## src/rtl/bcd_pkg.sv

```systemverilog
// Shared types and constants for the serial BCD-to-decimal decoder.
package bcd_pkg;

  // Controller states: waiting for a word, or streaming its digits out.
  typedef enum logic {
    IDLE = 1'b0,
    EMIT = 1'b1
  } state_t;

  // Largest legal BCD digit value; anything above is an invalid nibble.
  localparam logic [3:0] BCD_MAX = 4'd9;

  // Width of the one-hot decimal code.
  localparam int DEC_W = 10;

endpackage

```

## src/rtl/bcd_digit_decoder.sv

```systemverilog
// Combinational decode of one BCD nibble into a 10-bit one-hot decimal code.
// Values 0..9 set bit <value>; values 10..15 give an all-zero code plus o_err.
module bcd_digit_decoder
  import bcd_pkg::*;
(
  input  logic [3:0]       i_nib,
  output logic [DEC_W-1:0] o_dec,
  output logic             o_err
);

  localparam logic [DEC_W-1:0] DEC_ONE = DEC_W'(1);

  // One-hot decode with invalid-nibble detection.
  always_comb begin
    o_dec = '0;
    o_err = 1'b0;
    if (i_nib > BCD_MAX) begin
      o_err = 1'b1;
    end else begin
      o_dec = DEC_ONE << i_nib;
    end
  end

endmodule

```

## src/rtl/bcd_to_dec_decoder.sv

```systemverilog
// Serial BCD-to-decimal decoder: captures a packed BCD word and emits one
// one-hot decimal code per digit, most-significant digit first.
// Optional macro BCD_LZB_EN: leading-zero suppression (start at the highest
// nonzero nibble; an all-zero word emits a single digit 0).
//
// Handshakes: both streams use valid/ready. A transfer happens on a rising
// clk edge where valid and ready are both high. in_ready is high only in
// IDLE; out_valid is high only in EMIT. Every output is decoded from
// registered state alone, so outputs hold steady while out_ready is low.
module bcd_to_dec_decoder
  import bcd_pkg::*;
#(
  parameter  int DIGITS = 4,
  localparam int IDXW   = (DIGITS > 1) ? $clog2(DIGITS) : 1
) (
  input  logic                  clk,
  input  logic                  rst,
  input  logic                  in_valid,
  output logic                  in_ready,
  input  logic [4*DIGITS-1:0]   in_bcd,
  output logic                  out_valid,
  input  logic                  out_ready,
  output logic [DEC_W-1:0]      out_dec,
  output logic [IDXW-1:0]       out_idx,
  output logic                  out_last,
  output logic                  out_err,
  output logic                  word_err
);

  state_t                r_state;
  state_t                w_state_next;
  logic [4*DIGITS-1:0]   r_word;
  logic [IDXW-1:0]       r_idx;
  logic                  r_acc;

  logic                  w_emit;
  logic                  w_in_fire;
  logic                  w_out_fire;
  logic [3:0]            w_nib;
  logic [DEC_W-1:0]      w_dec;
  logic                  w_err;
  logic [IDXW-1:0]       w_start;

  assign w_emit     = (r_state == EMIT);
  assign w_in_fire  = in_valid && !w_emit;
  assign w_out_fire = w_emit && out_ready;

  // Nibble currently addressed by the digit index.
  assign w_nib = r_word[{r_idx, 2'b00} +: 4];

  bcd_digit_decoder u_digit (
    .i_nib (w_nib),
    .o_dec (w_dec),
    .o_err (w_err)
  );

`ifdef BCD_LZB_EN
  // Start at the highest nonzero nibble; invalid nibbles count as nonzero.
  always_comb begin
    w_start = '0;
    for (int k = 0; k < DIGITS; k++) begin
      if (in_bcd[4*k +: 4] != 4'd0) begin
        w_start = IDXW'(k);
      end
    end
  end
`else
  assign w_start = IDXW'(DIGITS - 1);
`endif

  // Next-state: leave IDLE on word capture, leave EMIT after the final digit.
  always_comb begin
    w_state_next = r_state;
    case (r_state)
      IDLE:    if (w_in_fire) w_state_next = EMIT;
      EMIT:    if (w_out_fire && (r_idx == '0)) w_state_next = IDLE;
      default: w_state_next = IDLE;
    endcase
  end

  // State, word, digit index and error accumulator registers.
  always_ff @(posedge clk or posedge rst) begin
    if (rst) begin
      r_state <= IDLE;
      r_word  <= '0;
      r_idx   <= '0;
      r_acc   <= 1'b0;
    end else begin
      r_state <= w_state_next;
      if (w_in_fire) begin
        r_word <= in_bcd;
        r_idx  <= w_start;
        r_acc  <= 1'b0;
      end else if (w_out_fire && (r_idx != '0)) begin
        r_idx <= r_idx - 1'b1;
        r_acc <= r_acc | w_err;
      end
    end
  end

  assign in_ready  = !w_emit;
  assign out_valid = w_emit;
  assign out_dec   = w_emit ? w_dec : '0;
  assign out_idx   = w_emit ? r_idx : '0;
  assign out_last  = w_emit && (r_idx == '0);
  assign out_err   = w_emit && w_err;
  assign word_err  = w_emit && (r_acc || w_err);

endmodule

```

## config.mk

```make
export PLATFORM = ihp-sg13g2
export DESIGN_NAME = bcd_to_dec_decoder
export DESIGN_NICKNAME = d
export VERILOG_FILES = /design/src/rtl/bcd_pkg.sv /design/src/rtl/bcd_digit_decoder.sv /design/src/rtl/bcd_to_dec_decoder.sv
export SDC_FILE = /design/constraint.sdc
export NUM_CORES = 1
export LEC_CHECK = 0
export BUFFER_PORTS_ARGS = -buffer_cell sg13g2_buf_2
export CORE_MARGIN = 17
export CORE_UTILIZATION = 45
export DETAILED_ROUTE_END_ITERATION = 10
export PLACE_DENSITY = 0.72
export SYNTH_ARGS = -nofsm -noshare
export SYNTH_HDL_FRONTEND = slang
export SYNTH_SLANG_ARGS = --single-unit
```

## constraint.sdc

```tcl
create_clock -name clk -period 2.65 [get_ports clk]
set_input_delay 0.3975 -clock clk [delete_from_list [all_inputs] [get_ports clk]]
set_output_delay 0.3975 -clock clk [all_outputs]
set_load 0.02 [all_outputs]
```

======== Yosys cells after proc, flatten, opt, wreduce, memory -nomap -nowiden ========
Index checks and enable logic that the tools add are counted.
word-level totals
  bits in registers ....................... 20
  input bits .............................. 20
  output and inout port bits .............. 17
  logic and storage cells ................. 33
cells by class
  $add $sub $neg .......................... 1
  magnitude comparators ................... 1
  shifts and indexed selects .............. 2
  mux-type cells .......................... 11
  bitwise operators ....................... 2
  reduce and logical (&&, ||, !) cells .... 12
operators by type and width
  cell                                              count
  2-to-1 mux 10 bit                                 2
  variable part select 16 x 5 -> 4 bit              1
  left shift 1 x 4 -> 10 bit, first input constant  1
  logical AND 1 bit                                 7
  2-to-1 mux 2 bit                                  3
  2-to-1 mux 1 bit                                  5
  > comparator 4 bit, second input constant         1
  nonzero test 2 bit                                2
  logical NOT 2 bit                                 1
  case mux 1 bit (2 select lines)                   1
  subtractor 2 x 1 -> 2 bit, second input constant  1
  logical NOT 1 bit                                 1
  logical OR 1 bit                                  1
  NOT 1 bit                                         1
  OR 1 bit                                          1

======== Logic depth before layout (Yosys ltp) ========
Gate-level depths: netlist of run 1.
  word-level depth ........................ 6
  gate-level depth with buffers ........... 4
  depth with buffers taken out ............ 3

======== Modules after synthesis ========
From an unflattened synthesis of run 1, not the netlist that was laid out.
unflattened totals
  cell total of the unflattened synthesis .. 96
  area total of the unflattened synthesis .. 1,992.2 µm²
by module, submodules not included
  module              instances  cells an instance  area each (µm²)  sequential area each (µm²)
  bcd_to_dec_decoder  1          79                 1,823.5          979.8
  bcd_digit_decoder   1          17                 168.7            0.0

======== Worst setup path after synthesis of run 1 ========
No wires, ideal clock.
  path type ............................... register to output
  start point ............................. register r_idx[1]
  end point ............................... output out_dec[0]
  arrival time ............................ 0.990 ns
  required time ........................... 2.253 ns
  setup slack ............................. 1.262 ns
  cell stages (with the launch flop) ...... 5
  path buffers ............................ 1
  cell sequence ........................... dfrbpq_1 > buf_16 > mux4_1 > or2_1 > nor4_1
between the ends
  cells in the longest elaborated chain, start to end .. 4
  elaborated cells on any way between the ends .. 5
  classes of those cells .................. order compare: 1; shift: 2; mux: 2
RTL lines
  element                                                                  line                                              text
  from (decl)                                                              bcd_to_dec_decoder.sv:33                          logic [IDXW-1:0] r_idx;
  from (signal assigned)                                                   bcd_to_dec_decoder.sv:92                          r_idx <= w_start;
  from (signal assigned)                                                   bcd_to_dec_decoder.sv:95                          r_idx <= r_idx - 1'b1;
  variable part select 16 x 5 -> 4 bit *                                   bcd_to_dec_decoder.sv:49                          assign w_nib = r_word[{r_idx, 2'b00} +: 4];
  > comparator 4 bit / left shift 1 x 4 -> 10 bit (equally long branches)  bcd_digit_decoder.sv:17, bcd_digit_decoder.sv:20
  2-to-1 mux 10 bit *                                                      bcd_digit_decoder.sv:17                           if (i_nib > BCD_MAX) begin
  2-to-1 mux 10 bit *                                                      bcd_to_dec_decoder.sv:103                         assign out_dec = w_emit ? w_dec : '0;
  to (decl)                                                                bcd_to_dec_decoder.sv:23                          output logic [DEC_W-1:0] out_dec,
Every way passes the cells marked *; elsewhere a longest branch is shown, timed or not.

======== Worst setup path after layout of run 1 ========
  start point ............................. register r_idx[1]
  end point ............................... output out_dec[4]
The elaborated chain is that of the path after synthesis.

==> results of run 1 <==
==> cells in the final DEF, fill, tap and decap left out <==
cell / n
buf_2: 41
dfrbpq_1: 20
mux2_1: 16
nor2_1: 11
nand2_1: 6
buf_1: 6
mux4_1: 4
inv_1: 4
o21ai_1: 3
nor4_1: 3
nand2b_1: 2
nand4_1: 2
nand3_1: 2
nand3b_1: 2
nor2_2: 1
or2_2: 1
or2_1: 1
and4_1: 1
and2_1: 1
a21oi_1: 1
==> stage by stage <==
stage	std cells	total power, mW	util, %	setup WS [ns]
after floorplan	86	1.15	-	1.26
after global placement	123	1.27	55.5	1.21
after detailed placement	123	1.30	55.5	1.12
after CTS	128	1.39	56.7	0.891
after global routing	128	1.47	56.7	0.765
final	128	1.38	56.7	0.909
==> layer usage <==
layer	GRT usage (%)	share of wire [%]	wire (um)
Metal3	7.93	45	1590
Metal2	14.8	53	1870
Metal5	0	0	0
Metal4	0	1.3	46
==> sequential cells by signal, indices dropped and copies added (netlist names) <==
signal     flops
out_valid      1
r_idx          2
r_acc          1
r_word        16
==> how the worst max path moves through the flow <==
| stage | from | endpoint | slack (ns) | cells after the start |
|---|---|---|---|---|
| 3_3_place_gp | r_idx[1] | out_dec[9] | 1.21 | 4 |
| 5_1_grt | r_idx[1] | out_dec[4] | 0.77 | 4 |
| 2_1_floorplan | r_idx[1] | out_dec[0] | 1.26 | 4 |
| 6_report | r_idx[1] | out_dec[4] | 0.91 | 4 |
| 4_1_cts | r_idx[1] | out_dec[4] | 0.89 | 4 |
| 3_5_place_dp | r_idx[1] | out_dec[4] | 1.12 | 4 |
==> critical path, stage by stage (launching register included) <==
cell and delay, ns:
dfrbpq_1 0.35, mux4_1 0.35, nand2b_1 0.16, nor4_1 0.15, buf_2 0.15
==> Yosys cell counts, drive strengths merged <==
library cell	count	area [sq um]
and4	1	14.5
nand2b	2	18.1
nand3b	2	25.4
nor4	3	32.7
and2	1	9.07
nand4	2	21.8
mux4	4	152
buf	5	98.0
or2	2	20.0
nor2	12	90.7
nand3	2	18.1
dfrbpq	20	980
mux2	16	290
nand2	6	43.5
o21ai	3	27.2
a21oi	1	9.07
inv	4	21.8
==> cell type report <==
| type | instances | area [sq um] |
|---|---|---|
| clock buffer | 5 | 45.4 |
| fill | 215 | 1670 |
| inverter | 4 | 21.8 |
| multi-input combinational | 57 | 773 |
| sequential | 20 | 980 |
| timing repair buffer | 42 | 370 |
==> cell families after synthesis <==
group           after synthesis  synth area share [%]
buf+inv                       9                  6.40
flops                        20                  52.3
mux                          20                  23.6
compound gates                4                  1.94
simple gates                 33                  15.7
==> power breakdown <==
group,total [mW],internal [mW],switching (mW)
registers,0.690,0.612,0.0783
logic,0.592,0.293,0.299
clock network,0.0978,0.0375,0.0602
==> out/results.tsv, run 1 <==
metric	value	unit
# port buffers	36	
Synthesized Nets	106	
VDD IR max	0.00237	V
htree depth	2	
hold path start	r_acc	
Hold WS	0.300	ns
pin count of the biggest net entering global routing	9	
Crit Path Class	register to primary output	
vias in the first global route	827	
Total Routing Usage GR	5.46	%
#FFs+latches synth	20	
Mapped Cells	86	
DR vias/cell	5.80	
Synth warnings	1	
num rows	16	
status	finished, final reports clean	
CTS tree	done	
max-fanout violation count	0	
DRT antenna net count	0	
fmax	574	MHz
Worst Setup End Kind	primary output	
Max-cap violations	0	
first-pass GRT wire length	5580	um
Final nets	150	
full die area	9700	sq um
DR iter-0 viols	50	
Initial Util	48.5	%
share of cells above drive strength 1	33.6	%
Register-to-Register Path Depth	3	
r2r endpoint	r_acc	
CTS Buf Count	5	
hold path endpoint	r_acc	
diode count	0	
clock buffer depth	2	
gr ovfl total	0	
worst min-delay path class	register to register	
Placeable Area	3860	sq um
Max Slew Vio Count	0	
flop2flop setup slack	1.61	ns
DP HPWL	2930	um
well tap count	0	
PostCTS Resize Cnt	0	
Post CTS Setup Buffer Count	0	
Least-Margin Pin Slew	0.259	ns
placed inst area	2140	sq um
CTS clk-pin slew, worst paths	0.06	ns
Tcrit/Tclk final	65.7	%
Unique masters post-synth	22	
register area share after synthesis	52.3	%
Vias	743	
final setup violation count	0	
Ports	37	
clk sinks	20	
initial antenna violation count	0	
Worst Path Required	2.25	ns
area growth from synthesis to layout	17.0	%
Initial DRT Pass Iterations	4	
minimum clock period	1.74	ns
Die Y	98.5	um
Synth Cell Area	1870	sq um
Layout Skew	0.00264	ns
Hold Fails Final Rpt	0	
DR WL/cell	27.4	um
# hold bufs at CTS	0	
Worst setup SP type	register	
Routability Congestion	0.488	
RSZ-0062 raised after global routing	false	
Leak Pwr	116	nW
TNS Setup	0	ns
die width	98.5	um
power per cell area	630	nW/um^2
syn_area_per_cell	21.8	sq um
r2r startpoint	r_idx[1]	
WHS Path Cells	2	
relative slew slack	89.7	%
Routed WL	3510	um
Critical Path AT	1.34	ns
root buffer cell	buf_2	
worst skew pair latency	0.19	ns
DR DRC count	0	
cell area after layout	2190	sq um
Crit Path Max Fanout	8	
Power figures use the tool's default switching activity.
==> run 2, diff against run 1 <==
--- a/config.mk
+++ b/config.mk
@@ -9,7 +9,7 @@
 export CORE_MARGIN = 17
 export CORE_UTILIZATION = 45
 export DETAILED_ROUTE_END_ITERATION = 10
-export PLACE_DENSITY = 0.72
+export PLACE_DENSITY = 0.75
 export SYNTH_ARGS = -nofsm -noshare
 export SYNTH_HDL_FRONTEND = slang
 export SYNTH_SLANG_ARGS = --single-unit
==> constraint.sdc (replaced) <==
create_clock -name clk -period 1.6 [get_ports clk]
set_input_delay 0.24 -clock clk [delete_from_list [all_inputs] [get_ports clk]]
set_output_delay 0.24 -clock clk [all_outputs]
set_load 0.02 [all_outputs]
==> out/results.tsv, run 2 (synthesis gave the netlist of run 1 again) <==
metric	value	unit	change
Worst Path Required	1.36	ns	-0.89 ns
fmax	673	MHz	
Layout Skew	0.00775	ns	+0.00511 ns
r2r endpoint	r_word[8]		
Leak Pwr	116	nW	about the same
Final nets	149		-0.67%
most common cell after layout, fill and taps aside	buf_2		
clock buffer depth	2		unchanged
area growth from synthesis to layout	16.7	%	
WHS Path Cells	2		unchanged
Post CTS Setup Buffer Count	0		unchanged
RSZ-0062 raised after global routing	false		
combinational power share	42.9	%	about the same
pin count of the biggest net entering global routing	9		unchanged
Register-to-Register Path Depth	3		unchanged
Max Slew Vio Count	0		unchanged
clk sinks	20		unchanged
first-pass GRT wire length	5570	um	-0.14%
hold path endpoint	r_word[7]		
Worst setup SP type	register		
die width	98.5	um	unchanged
initial antenna violation count	0		unchanged
max reg flops	16		unchanged
num rows	16		unchanged
Die Y	98.5	um	unchanged
VDD IR max	0.00499	V	+110%
Tcrit/Tclk final	92.9	%	
Ports	37		unchanged
well tap count	0		unchanged
TNS Setup	0	ns	unchanged
Crit Path Max Fanout	8		unchanged
CTS tree	done		
htree depth	2		unchanged
Biggest register	r_word		
diode count	0		unchanged
r2r startpoint	out_valid		
vias in the first global route	817		-1.2%
DRT antenna net count	0		unchanged
clock share of power	7.0	%	about the same
Initial DRT Pass Iterations	4		unchanged
flop2flop setup slack	0.64	ns	-0.97 ns
Total Routing Usage GR	5.53	%	+0.066 points
DR DRC count	0		unchanged
Hold Fails Final Rpt	0		unchanged
dpl cells	122		-0.81%
power per cell area	1050	nW/um^2	+67%
largest registers	r_word (16), r_idx (2)		
switch share	32.1	%	+0.35 points
full die area	9700	sq um	unchanged
Final Power	2.30	mW	+66%
sequential share of power	50.2	%	+0.2 points
CTS Buf Count	5		unchanged
Crit Path Class	register to primary output		
Routability Congestion	0.509		+4.3%
Worst Setup End Kind	primary output		
Routed WL	3550	um	+1.3%
Least-Margin Pin Slew	0.229	ns	-0.0295 ns
hold path start	in_bcd[7]		
# port buffers	36		unchanged
CTS clk-pin slew, worst paths	0.06	ns	about the same
Finished Layout Cells	127		-0.78%
Max-cap violations	0		unchanged
minimum clock period	1.49	ns	
worst skew pair latency	0.20	ns	about the same
relative slew slack	90.9	%	+1.2 points
Vias	774		+4.2%
DR vias/cell	6.09		+5.0%
DR iter-0 viols	64		+28%
most frequent cells in the layout	buf_2, dfrbpq_1, mux2_1		
Placeable Area	3860	sq um	unchanged
Initial Util	48.5	%	unchanged
share of cells above drive strength 1	34.6	%	+1.1 points
max-fanout violation count	0		unchanged
worst min-delay path class	input pin to register		
NetSw	0.736	mW	+68%
final setup violation count	0		unchanged
Critical Path AT	1.25	ns	-0.09 ns
DP HPWL	2950	um	+0.69%
internal power	1.56	mW	+66%
gr ovfl total	0		unchanged
root buffer cell	buf_2		
DR WL/cell	28.0	um	+2.1%
status	finished, final reports clean		
run 2: changes by cell type in the layout (fill, tap and decap cells not counted), sizes merged:
cell  previous run  this run
buf             47        46
run 2: power groups by stage:
stage	Clock (mW)	Combinational (mW)	Sequential, mW
2_1_floorplan	0	0.809	1.09
3_3_place_gp	0	0.952	1.16
3_5_place_dp	0	0.981	1.16
4_1_cts	0.164	0.983	1.15
5_1_grt	0.181	1.07	1.17
6_report	0.160	0.984	1.15
run 2: per-stage QoR:
stage | util, % | cell area [sq um] | hold WS, ns | worst slack, ns
floorplan | - | 1870 | 0.262 | 0.370
global placement | 55.4 | 2140 | 0.292 | 0.318
detailed placement | 55.4 | 2140 | 0.278 | 0.256
CTS | 56.5 | 2180 | 0.224 | 0.0233
global route | 56.6 | 2180 | 0.203 | 0.00717
finish | 56.6 | 2180 | 0.227 | 0.114
run 2: per-layer routing:
metal / routed length, um / track usage (%) / vias up
Metal5: 0 / 0 / -
Metal4: 22 / 0 / 0
Metal3: 1730 / 8.82 / 4
Metal2: 1810 / 13.9 / 366
Metal1: - / - / 404
run 2: worst max-delay path: stages (launching register included):
cell and delay, ns:
dfrbpq_2 0.28, mux4_1 0.31, nand2b_1 0.16, nor4_1 0.15
buf_2 0.15
run 2: cell type report:
| class | instances | area (sq um) |
|---|---|---|
| flip-flops and latches | 20 | 982 |
| clock buffers | 5 | 45.4 |
| multi-input cells | 57 | 773 |
| fillers | 220 | 1680 |
| repair buffers | 41 | 363 |
| inverters | 4 | 21.8 |
run 2: what timing repair did:
item / CTS / global route
gates resized for setup: 0 / 1
setup endpoints to repair: 0 / 5
hold buffers: 0 / 0
run 2: how the worst max path moves through the flow:
stage	slack (ns)	to	from
after floorplan	0.37	out_dec[0]	r_idx[1]
after global placement	0.32	out_dec[9]	r_idx[1]
after detailed placement	0.26	out_dec[0]	r_idx[1]
after CTS	0.02	out_dec[0]	r_idx[1]
after global routing	0.007	out_dec[0]	r_idx[1]
final	0.11	out_dec[4]	r_idx[1]
==> run 3, diff against run 2 <==
--- a/config.mk
+++ b/config.mk
@@ -7,9 +7,10 @@
 export LEC_CHECK = 0
 export BUFFER_PORTS_ARGS = -buffer_cell sg13g2_buf_2
 export CORE_MARGIN = 17
-export CORE_UTILIZATION = 45
+export CORE_UTILIZATION = 46
 export DETAILED_ROUTE_END_ITERATION = 10
-export PLACE_DENSITY = 0.75
+export PLACE_DENSITY = 0.77
+export SLEW_MARGIN = 10
 export SYNTH_ARGS = -nofsm -noshare
 export SYNTH_HDL_FRONTEND = slang
 export SYNTH_SLANG_ARGS = --single-unit
==> out/results.tsv, run 3 (synthesis gave the netlist of run 1 again) <==
metric	value	unit	change
Leak Pwr	114	nW	-1.5%
Die Y	97.8	um	-0.72%
max reg flops	16		unchanged
Total Routing Usage GR	5.41	%	-0.12 points
worst skew pair latency	0.19	ns	about the same
Max-cap violations	0		unchanged
clk sinks	20		unchanged
most frequent cells in the layout	buf_2, dfrbpq_1, mux2_1		
pin count of the biggest net entering global routing	9		unchanged
final setup violation count	0		unchanged
fmax	682	MHz	+1.3%
Routability Congestion	0.477		-6.3%
vias in the first global route	837		+2.4%
# port buffers	36		unchanged
Register-to-Register Path Depth	4		+1
internal power	1.56	mW	+0.28%
Final Power	2.29	mW	-0.46%
Initial Util	48.9	%	+0.37 points
DR WL/cell	26.8	um	-4.4%
Layout Skew	0.00649	ns	-0.00126 ns
hold path start	in_bcd[7]		
clock buffer depth	2		unchanged
largest registers	r_word (16), r_idx (2)		
Critical Path AT	1.23	ns	-0.02 ns
root buffer cell	buf_2		
die width	97.8	um	-0.72%
r2r startpoint	out_valid		
Max Slew Vio Count	0		unchanged
htree depth	2		unchanged
minimum clock period	1.47	ns	-0.0190 ns
Finished Layout Cells	129		+1.6%
Worst Path Required	1.36	ns	about the same
switch share	31.6	%	-0.51 points
most common cell after layout, fill and taps aside	buf_2		
worst min-delay path class	input pin to register		
Tcrit/Tclk final	91.7	%	-1.2 points
first-pass GRT wire length	5500	um	-1.3%
Crit Path Class	register to primary output		
Finished Core Util	57.4	%	+0.81 points
DRT antenna net count	0		unchanged
NetSw	0.721	mW	-2.0%
max-fanout violation count	0		unchanged
Final nets	151		+1.3%
combinational power share	43.0	%	about the same
CTS tree	done		
VDD IR max	0.00744	V	+49%
WHS Path Cells	2		unchanged
sequential share of power	50.0	%	-0.2 points
hold path endpoint	r_word[7]		
final setup margin	0.133	ns	+0.0190 ns
DP HPWL	2860	um	-2.9%
initial antenna violation count	0		unchanged
r2r endpoint	r_word[5]		
well tap count	0		unchanged
Initial DRT Pass Iterations	4		unchanged
status	finished, final reports clean		
Biggest register	r_word		
Place WS	0.264	ns	+0.00813 ns
diode count	0		unchanged
DR vias/cell	6.08		-0.28%
power per cell area	1040	nW/um^2	-1.1%
Routed WL	3450	um	-2.9%
clock share of power	7.0	%	about the same
gr ovfl total	0		unchanged
Least-Margin Pin Slew	0.238	ns	+0.00821 ns
CTS Buf Count	5		unchanged
Crit Path Max Fanout	8		unchanged
flop2flop setup slack	0.55	ns	-0.09 ns
# hold bufs at CTS	0		unchanged
area growth from synthesis to layout	17.4	%	
Placeable Area	3830	sq um	-0.75%
full die area	9560	sq um	-1.4%
DR iter-0 viols	45		-30%
Vias	784		+1.3%
dpl cells	124		+1.6%
CTS clk-pin slew, worst paths	0.06	ns	about the same
share of cells above drive strength 1	34.1	%	-0.54 points
Ports	37		unchanged
Hold Fails Final Rpt	0		unchanged
Worst Setup End Kind	primary output		
num rows	16		unchanged
DR DRC count	0		unchanged
relative slew slack	90.5	%	-0.33 points
Worst setup SP type	register		
==> run 3: worst max-delay path by stage <==
stage,start,to,slack (ns),depth (start not counted)
after floorplan,r_idx[1],out_dec[0],0.37,4
after detailed placement,r_idx[1],out_dec[4],0.26,4
final,r_idx[1],out_dec[4],0.13,4
after global placement,r_idx[1],out_dec[4],0.32,4
after CTS,r_idx[1],out_dec[4],0.04,4
after global routing,r_idx[1],out_dec[0],-0.0007,4
==> run 3: final cells by class <==
type | count | area (sq um)
multi-input cells | 57 | 773
flip-flops and latches | 20 | 982
repair buffers | 43 | 377
clock buffers | 5 | 45.4
fillers | 212 | 1630
inverters | 4 | 21.8
==> run 3: stage by stage <==
| step | hold slack [ns] | setup TNS, ns | instance area, sq um |
|---|---|---|---|
| after global routing | 0.220 | -0.000713 | 2200 |
| after CTS | 0.234 | 0 | 2200 |
| final | 0.243 | 0 | 2200 |
| after detailed placement | 0.280 | 0 | 2150 |
| after global placement | 0.284 | 0 | 2150 |
| after floorplan | 0.262 | 0 | 1870 |
==> run 3: critical path: stages (launching register included) <==
cell,delay (ns)
dfrbpq_2,0.28
mux4_1,0.31
nand2b_1,0.16
nor4_1,0.14
buf_2,0.14
==> run 3: per-layer routing <==
metal / GRT usage (%) / routed length, um / vias to the layer above
Metal1: - / - / 410
Metal2: 14.3 / 1840 / 359
Metal3: 8.12 / 1590 / 15
Metal4: 0 / 29 / 0
Metal5: 0 / 0 / -
==> run 3: power by group through the flow <==
stage / Combinational, mW / Clock [mW] / Sequential, mW
detailed placement: 0.983 / 0 / 1.16
floorplan: 0.809 / 0 / 1.09
global placement: 0.960 / 0 / 1.16
global route: 1.08 / 0.181 / 1.17
CTS: 0.986 / 0.164 / 1.15
finish: 0.983 / 0.160 / 1.14
==> run 3: repair_timing <==
item,CTS,global route
setup endpoints to repair,0,6
gates resized for setup,0,1
setup buffers,0,0
